==> src/rtl/fp_rf_pkg.sv <==
// Shared FP register-file definitions: operand formats, legality check, per-port request decode.
// Combinational helpers only; no state.
package fp_rf_pkg;

    localparam logic [4:0] FMT_S = 5'h10;
    localparam logic [4:0] FMT_D = 5'h11;

    typedef struct packed {
        logic legal;
        logic dbl;
    } rd_port_t;

    function automatic logic fmt_legal(input logic [4:0] fmt, input logic addr_lsb);
        return (fmt == FMT_S) || ((fmt == FMT_D) && !addr_lsb);
    endfunction

    function automatic rd_port_t fmt_decode(input logic [4:0] fmt, input logic addr_lsb);
        rd_port_t d;
        d.legal = fmt_legal(fmt, addr_lsb);
        d.dbl   = (fmt == FMT_D);
        return d;
    endfunction

endpackage

==> src/rtl/fp_regfile_mp_if.sv <==
// Bus bundle for the FP register file: N read ports, one WB write port, one issue-reserve port.
// Read results and fmt_err come back registered, one cycle after the request; no backpressure.
interface fp_regfile_mp_if #(
    parameter int NUM_REGS = 32,
    parameter int REG_W    = 32,
    parameter int NUM_RD   = 2
);
    localparam int ADDR_W = $clog2(NUM_REGS);

    logic [5*NUM_RD-1:0]       rd_fmt;
    logic [ADDR_W*NUM_RD-1:0]  rd_addr;
    logic [2*REG_W*NUM_RD-1:0] rd_data;
    logic [NUM_RD-1:0]         rd_busy;
    logic                      wr_en;
    logic [4:0]                wr_fmt;
    logic [ADDR_W-1:0]         wr_addr;
    logic [2*REG_W-1:0]        wr_data;
    logic                      rsv_en;
    logic [4:0]                rsv_fmt;
    logic [ADDR_W-1:0]         rsv_addr;
    logic                      fmt_err;

    modport master (
        output rd_fmt, rd_addr, wr_en, wr_fmt, wr_addr, wr_data, rsv_en, rsv_fmt, rsv_addr,
        input  rd_data, rd_busy, fmt_err
    );

    modport slave (
        input  rd_fmt, rd_addr, wr_en, wr_fmt, wr_addr, wr_data, rsv_en, rsv_fmt, rsv_addr,
        output rd_data, rd_busy, fmt_err
    );

endinterface

==> src/rtl/fp_rf_scoreboard.sv <==
// Pending-write bit per FP register: set on reserve, cleared on write-back, set wins on collision.
// Busy lookup is combinational (pre-update state); FP_RF_BYPASS_EN lets a same-cycle write hide its bit.
module fp_rf_scoreboard #(
    parameter int NUM_REGS = 32,
    parameter int ADDR_W   = 5,
    parameter int NUM_RD   = 2
) (
    input  logic                     clk,
    input  logic                     rst,
    input  logic                     i_rsv_vld,
    input  logic                     i_rsv_dbl,
    input  logic [ADDR_W-1:0]        i_rsv_addr,
    input  logic                     i_clr_vld,
    input  logic                     i_clr_dbl,
    input  logic [ADDR_W-1:0]        i_clr_addr,
    input  logic [ADDR_W*NUM_RD-1:0] i_rd_addr,
    input  logic [NUM_RD-1:0]        i_rd_dbl,
    output logic [NUM_RD-1:0]        o_rd_busy
);
    localparam logic [ADDR_W-1:0] ONE = ADDR_W'(1);

    logic [NUM_REGS-1:0] r_pend;
    logic [NUM_REGS-1:0] w_set;
    logic [NUM_REGS-1:0] w_clr;
    logic [NUM_REGS-1:0] w_look;

    always_comb begin
        w_set = '0;
        w_clr = '0;
        if (i_rsv_vld) begin
            w_set[i_rsv_addr] = 1'b1;
            if (i_rsv_dbl) w_set[i_rsv_addr + ONE] = 1'b1;
        end
        if (i_clr_vld) begin
            w_clr[i_clr_addr] = 1'b1;
            if (i_clr_dbl) w_clr[i_clr_addr + ONE] = 1'b1;
        end
    end

`ifdef FP_RF_BYPASS_EN
    // A forwarded register only stays busy if a new producer claims it this cycle.
    assign w_look = (r_pend & ~w_clr) | (w_clr & w_set);
`else
    assign w_look = r_pend;
`endif

    always_comb begin
        o_rd_busy = '0;
        for (int p = 0; p < NUM_RD; p++) begin
            o_rd_busy[p] = w_look[i_rd_addr[p*ADDR_W +: ADDR_W]]
                         | (i_rd_dbl[p] & w_look[i_rd_addr[p*ADDR_W +: ADDR_W] | ONE]);
        end
    end

    always_ff @(posedge clk) begin
        if (rst) r_pend <= '0;
        else     r_pend <= (r_pend & ~w_clr) | w_set;
    end

endmodule

==> src/rtl/fp_regfile_mp.sv <==
// FP register file, NUM_RD registered read ports (1-cycle latency), S/D operands on even/odd pairs, scoreboard.
// Always ready, no backpressure; FP_RF_BYPASS_EN forwards same-cycle WB data and busy into the read ports.
module fp_regfile_mp
    import fp_rf_pkg::*;
#(
    parameter int NUM_REGS  = 32,
    parameter int REG_W     = 32,
    parameter int NUM_RD    = 2,
    parameter int ZERO_LOCK = 1
) (
    input  logic           clk,
    input  logic           rst,
    fp_regfile_mp_if.slave bus
);
    localparam int ADDR_W = $clog2(NUM_REGS);
    localparam logic [ADDR_W-1:0] ONE = ADDR_W'(1);

    logic [REG_W-1:0]          r_regs  [NUM_REGS];
    logic [REG_W-1:0]          w_wval  [NUM_REGS];
    logic [REG_W-1:0]          w_rview [NUM_REGS];
    logic [NUM_REGS-1:0]       w_we;
    logic [ADDR_W-1:0]         w_ra    [NUM_RD];
    rd_port_t                  w_rd_dec [NUM_RD];
    logic [NUM_RD-1:0]         w_rd_dbl;
    logic [NUM_RD-1:0]         w_rd_busy;
    rd_port_t                  w_wr_dec;
    rd_port_t                  w_rsv_dec;
    logic                      w_wr_do;
    logic                      w_clr_vld;
    logic                      w_rd_ill;
    logic                      w_err;
    logic [2*REG_W*NUM_RD-1:0] w_rd_nxt;
    logic [2*REG_W*NUM_RD-1:0] r_rd_data;
    logic [NUM_RD-1:0]         r_rd_busy;
    logic                      r_fmt_err;

    assign w_wr_dec  = fmt_decode(bus.wr_fmt, bus.wr_addr[0]);
    assign w_rsv_dec = fmt_decode(bus.rsv_fmt, bus.rsv_addr[0]);
    assign w_wr_do   = bus.wr_en && w_wr_dec.legal && !((ZERO_LOCK != 0) && (bus.wr_addr == '0));
    // A zero-locked write still retires its producer, so the clear ignores the lock.
    assign w_clr_vld = bus.wr_en && ((bus.wr_fmt == FMT_S) || (bus.wr_fmt == FMT_D));

    always_comb begin
        for (int i = 0; i < NUM_REGS; i++) begin
            w_we[i]   = 1'b0;
            w_wval[i] = bus.wr_data[REG_W-1:0];
            if (w_wr_do) begin
                if (ADDR_W'(i) == bus.wr_addr) begin
                    w_we[i] = 1'b1;
                end else if (w_wr_dec.dbl && (ADDR_W'(i) == (bus.wr_addr | ONE))) begin
                    w_we[i]   = 1'b1;
                    w_wval[i] = bus.wr_data[2*REG_W-1:REG_W];
                end
            end
        end
    end

    always_ff @(posedge clk) begin
        for (int i = 0; i < NUM_REGS; i++) begin
            if (rst)          r_regs[i] <= REG_W'(i);
            else if (w_we[i]) r_regs[i] <= w_wval[i];
        end
    end

`ifdef FP_RF_BYPASS_EN
    always_comb begin
        for (int i = 0; i < NUM_REGS; i++) w_rview[i] = w_we[i] ? w_wval[i] : r_regs[i];
    end
`else
    always_comb begin
        for (int i = 0; i < NUM_REGS; i++) w_rview[i] = r_regs[i];
    end
`endif

    for (genvar p = 0; p < NUM_RD; p++) begin : g_rd_dec
        assign w_ra[p]     = bus.rd_addr[p*ADDR_W +: ADDR_W];
        assign w_rd_dec[p] = fmt_decode(bus.rd_fmt[p*5 +: 5], w_ra[p][0]);
        assign w_rd_dbl[p] = w_rd_dec[p].dbl;
    end

    always_comb begin
        w_rd_nxt = '0;
        w_rd_ill = 1'b0;
        for (int p = 0; p < NUM_RD; p++) begin
            if (!w_rd_dec[p].legal) begin
                w_rd_ill = 1'b1;
            end else if (w_rd_dec[p].dbl) begin
                w_rd_nxt[p*2*REG_W +: 2*REG_W] = {w_rview[w_ra[p] | ONE], w_rview[w_ra[p]]};
            end else begin
                w_rd_nxt[p*2*REG_W +: REG_W] = w_rview[w_ra[p]];
            end
        end
    end

    assign w_err = w_rd_ill
                 | (bus.wr_en  & ~w_wr_dec.legal)
                 | (bus.rsv_en & ~w_rsv_dec.legal);

    fp_rf_scoreboard #(
        .NUM_REGS (NUM_REGS),
        .ADDR_W   (ADDR_W),
        .NUM_RD   (NUM_RD)
    ) u_sb (
        .clk        (clk),
        .rst        (rst),
        .i_rsv_vld  (bus.rsv_en & w_rsv_dec.legal),
        .i_rsv_dbl  (w_rsv_dec.dbl),
        .i_rsv_addr (bus.rsv_addr),
        .i_clr_vld  (w_clr_vld),
        .i_clr_dbl  (w_wr_dec.dbl),
        .i_clr_addr (bus.wr_addr),
        .i_rd_addr  (bus.rd_addr),
        .i_rd_dbl   (w_rd_dbl),
        .o_rd_busy  (w_rd_busy)
    );

    always_ff @(posedge clk) begin
        if (rst) begin
            r_rd_data <= '0;
            r_rd_busy <= '0;
            r_fmt_err <= 1'b0;
        end else begin
            r_rd_data <= w_rd_nxt;
            r_rd_busy <= w_rd_busy;
            r_fmt_err <= w_err;
        end
    end

    assign bus.rd_data = r_rd_data;
    assign bus.rd_busy = r_rd_busy;
    assign bus.fmt_err = r_fmt_err;

endmodule

==> src/flat_wrapper.sv <==
// flat-port wrapper written by rule: the top's interface ports become plain ports
module fp_regfile_mp_flat import fp_rf_pkg::*;
#(
    parameter int NUM_REGS  = 32,
    parameter int REG_W     = 32,
    parameter int NUM_RD    = 2,
    parameter int ZERO_LOCK = 1
)
  (clk, rst, bus_rd_fmt, bus_rd_addr, bus_wr_en, bus_wr_fmt, bus_wr_addr, bus_wr_data, bus_rsv_en, bus_rsv_fmt, bus_rsv_addr, bus_rd_data, bus_rd_busy, bus_fmt_err);
  fp_regfile_mp_if #(.NUM_REGS(NUM_REGS), .REG_W(REG_W), .NUM_RD(NUM_RD)) bus_i ();
  input  logic clk;
  input  logic rst;
  input wire logic [$bits(bus_i.rd_fmt)-1:0] bus_rd_fmt;
  input wire logic [$bits(bus_i.rd_addr)-1:0] bus_rd_addr;
  input wire logic [$bits(bus_i.wr_en)-1:0] bus_wr_en;
  input wire logic [$bits(bus_i.wr_fmt)-1:0] bus_wr_fmt;
  input wire logic [$bits(bus_i.wr_addr)-1:0] bus_wr_addr;
  input wire logic [$bits(bus_i.wr_data)-1:0] bus_wr_data;
  input wire logic [$bits(bus_i.rsv_en)-1:0] bus_rsv_en;
  input wire logic [$bits(bus_i.rsv_fmt)-1:0] bus_rsv_fmt;
  input wire logic [$bits(bus_i.rsv_addr)-1:0] bus_rsv_addr;
  output wire logic [$bits(bus_i.rd_data)-1:0] bus_rd_data;
  output wire logic [$bits(bus_i.rd_busy)-1:0] bus_rd_busy;
  output wire logic [$bits(bus_i.fmt_err)-1:0] bus_fmt_err;
  assign bus_i.rd_fmt = bus_rd_fmt;
  assign bus_i.rd_addr = bus_rd_addr;
  assign bus_i.wr_en = bus_wr_en;
  assign bus_i.wr_fmt = bus_wr_fmt;
  assign bus_i.wr_addr = bus_wr_addr;
  assign bus_i.wr_data = bus_wr_data;
  assign bus_i.rsv_en = bus_rsv_en;
  assign bus_i.rsv_fmt = bus_rsv_fmt;
  assign bus_i.rsv_addr = bus_rsv_addr;
  assign bus_rd_data = bus_i.rd_data;
  assign bus_rd_busy = bus_i.rd_busy;
  assign bus_fmt_err = bus_i.fmt_err;
  fp_regfile_mp #(.NUM_REGS(NUM_REGS), .REG_W(REG_W), .NUM_RD(NUM_RD), .ZERO_LOCK(ZERO_LOCK)) u_core (.clk(clk), .rst(rst), .bus(bus_i));
endmodule
==> config.mk <==
export PLATFORM = ihp-sg13g2
export DESIGN_NAME = fp_regfile_mp_flat
export DESIGN_NICKNAME = d
export VERILOG_FILES = /design/src/rtl/fp_rf_pkg.sv /design/src/rtl/fp_regfile_mp_if.sv /design/src/rtl/fp_rf_scoreboard.sv /design/src/rtl/fp_regfile_mp.sv /design/src/flat_wrapper.sv
export SDC_FILE = /design/constraint.sdc
export NUM_CORES = 2
export LEC_CHECK = 0
export BUFFER_PORTS_ARGS = -buffer_cell sg13g2_buf_2
export CORE_UTILIZATION = 50
export CTS_CLUSTER_SIZE = 4
export DETAILED_ROUTE_END_ITERATION = 16
export PLACE_DENSITY = 0.72
export SKIP_CTS_REPAIR_TIMING = 1
export SKIP_LAST_GASP = 1
export SLEW_MARGIN = 10
export SYNTH_ARGS = -nofsm -noshare
export SYNTH_HDL_FRONTEND = slang
export SYNTH_HIERARCHICAL = 1
export SYNTH_SLANG_ARGS = --single-unit
==> constraint.sdc <==
create_clock -name clk -period 4.3 [get_ports clk]
set_clock_uncertainty 0.2 [all_clocks]
set_input_delay 0.645 -clock clk [delete_from_list [all_inputs] [get_ports clk]]
set_output_delay 0.645 -clock clk [all_outputs]
set_load 0.01 [all_outputs]
==> run_results.csv <==
group,metric,value,unit
die,die_w,562,um
sta,holdWs,105,ps
setup_path,cp-start-kind,"input port",
drt,viasPerCell,7.65,
placement,portBuffers,238,
synthesis,synth_seq_area_share,0.407,
die,dieArea,0.316,mm^2
synthesis,mappedNetlistArea,0.139,mm^2
synthesis,synthFlopType,"dfrbpq_1",
setup_path,worst_r2r_path_depth,4,
setup_path,end_kind,"register",
grt,grt_max_degree,17,
clocking,path_clk_slew,20,ps
final_layout,nNetsFinal,9759,
setup_path,crit_fanout,8,
grt,grt_pass1_vias,68500,
sta,period_share,0.746,
grt,grtUsageTotal,0.183,
drt,ant_nets,0,
final_layout,syn2layout_area_growth,18.2,%
drt,wl,468,mm
die,rows,139,
sta,rsz0062_at_grt,"false",
synthesis,synth_most_common_cell,"dfrbpq_1",
drt,via_count,74300,
placement,place_congestion,0.660,
sta,fmax,0.312,GHz
drt,drc,0,
sta,fin_crit,3210,ps
sta,setup_viol,0,
grt,grt_pass1_wl,639,mm
synthesis,yosysTopAreaCellShare,0.407,
worst_hold_path,hold_path.class,"reg2reg",
grt,antenna_found_initial,20,
synthesis,ys_top_cells_by_area,"dfrbpq_1, mux4_1, o21ai_1",
die,core,0.277,mm^2
final_layout,nFillCells,13700,
sta,worstMarginPinSlew,1060,ps
worst_hold_path,holdPathEnd,"u_core/r_regs[1][336]$_SDFFCE_PN0P_",
setup_path,worstPathArrival,3320,ps
grt,grt-ovfl-total,0,
setup_path,rr_endpoint,"u_core/bus.rd_data[74]$_SDFF_PP0_",
die,die_h,562,um
die,taps,0,
die,io_pins,239,
synthesis,synth.avg_cell_area,17.4,um^2
clocking,cts_buffers,370,
clocking,cts_root_buf,"buf_16",
synthesis,synth_top_cell_by_area,"dfrbpq_1",
worst_hold_path,min_path_cells,2,
final_layout,drive_gt1_frac,0.0825,
die,start_util,0.502,
power,leakage,8190,nW
sta,drv_fanout,1,
drt,drt_iter0_markers,9377,
setup_path,reg2reg_setup_slack,2510,ps
clocking,htree_levels,6,
clocking,cts_sinks,1155,
status,status,"complete, but fails checks",
sta,finalMaxSlewViolations,0,
sta,slew_headroom,0.579,
sta,hold_viol,0,
synthesis,syn-instance-count,7991,
setup_path,timing.rr.start,"u_core/r_regs[1][490]$_SDFFCE_PN0P_",
drt,wl_per_cell,48.2,um
clocking,clockBufferDepth,4,
synthesis,synth_cell_types,41,
synthesis,synthTopCellsByCount,"dfrbpq_1, nand2_1, o21ai_1, buf_1, mux4_1",
synthesis,ys_seq_elements,1155,
sta,finalSetupTns,0,ps
clocking,cts_tree,"built",
placement,detailed_place_hpwl,370,mm
status,violations,"max-fanout violations",
power,peakVddDrop,5820,uV
run,maxCapViolCount,0,
setup_path,required,4410,ps
synthesis,synth_warnings,5,
clocking,insertion_delay,460,ps
drt,first_pass_iters,5,
worst_hold_path,hp-start,"u_core/r_regs[1][336]$_SDFFCE_PN0P_",
setup_path,path_class,"in2reg",
power,power-per-cell-area,213,mW/mm^2
==> registers in the layout, indices dropped and copies added, names as in the netlist <==
register / count
u_core/bus.fmt_err: 1
u_core/bus.rd_data: 128
u_core/u_sb/r_pend: 32
u_core/r_regs: 992
u_core/bus.rd_busy: 2
==> metal layers <==
layer   global-route usage  vias to the layer above  wire [um]
Metal3               0.292                     6619     203000
Metal2               0.391                    34800     185000
Metal1                   -                    32100          -
Metal5              0.0118                        -      12500
Metal4              0.0490                      671      67500
==> placed cells by master, fill, tap and decap left out, types with 101 or more instances in the layout <==
| master | n |
|---|---|
| buf_2 | 340 |
| tiehi | 1155 |
| buf_16 | 401 |
| dfrbpq_1 | 1155 |
| a21oi_1 | 476 |
| and2_1 | 101 |
| a21o_1 | 189 |
| buf_1 | 1165 |
| mux2_1 | 278 |
| a22oi_1 | 163 |
| nor3_1 | 202 |
| nand2_1 | 1094 |
| nor2_1 | 237 |
| nand3_1 | 557 |
| mux4_1 | 611 |
| o21ai_1 | 897 |
| inv_1 | 158 |
| a221oi_1 | 156 |
| nor2b_1 | 114 |
==> stage by stage <==
stage          instances  worst slack [ps]  area [um^2]  utilization  power [mW]
3_3_place_gp        9279               832       146000        0.527        16.5
5_1_grt             9694              1200       164000        0.593        35.4
2_1_floorplan       9144              2270       147000            -        16.0
6_report            9701              1090       164000        0.593        35.0
3_5_place_dp        9279               779       146000        0.527        16.5
4_1_cts             9681              1410       164000        0.593        34.7
==> worst max-delay path: stages <==
cell and delay (ps):
buf_2 150, nor2b_1 160, nand4_1 520, nor4_2 940, buf_2 350, buf_2 180
buf_1 210, nand2_1 90, o21ai_1 50
==> cell families after synthesis <==
logic type                after synthesis  share of synthesized area
AOI/OAI and AO/OA                    1881                      0.136
buffers and inverters                1548                      0.102
muxes                                 891                      0.204
xor gates and xnor gates                2                   0.000209
DFF                                  1155                      0.407
other                                   2                   0.000104
and+or+nand+nor                      2512                      0.150
==> power by group <==
group	internal, mW	total [mW]	switching (mW)
clock network	13.5	18.5	4.96
logic	0.858	2.00	1.14
registers	14.5	14.5	0.00640
==> cell type report <==
| type | instances | area (um^2) | area share |
|---|---|---|---|
| sequential | 1155 | 56600 | 0.345 |
| tie | 1155 | 8380 | 0.0511 |
| inverter | 158 | 865 | 0.00527 |
| clock buffer | 401 | 18200 | 0.111 |
| multi-input combinational | 5286 | 68200 | 0.415 |
| antenna | 20 | 109 | 0.000663 |
| clock inverter | 1 | 5.44 | 0.0000332 |
| timing repair buffer | 1525 | 11900 | 0.0724 |
==> worst max path at each step <==
stage | startpoint | endpoint | slack [ps]
6_report | bus_wr_addr[4] | u_core/r_regs[1][150]$_SDFFCE_PN0P_ | 1090
5_1_grt | bus_wr_addr[4] | u_core/r_regs[1][150]$_SDFFCE_PN0P_ | 1200
4_1_cts | bus_wr_addr[4] | u_core/r_regs[1][147]$_SDFFCE_PN0P_ | 1410
3_5_place_dp | bus_wr_addr[4] | u_core/r_regs[1][150]$_SDFFCE_PN0P_ | 780
3_3_place_gp | bus_wr_addr[4] | u_core/r_regs[1][150]$_SDFFCE_PN0P_ | 830
2_1_floorplan | bus_wr_fmt[2] | u_core/r_regs[1][101]$_SDFFCE_PN0P_ | 2270
Power figures use the tool's default switching activity.
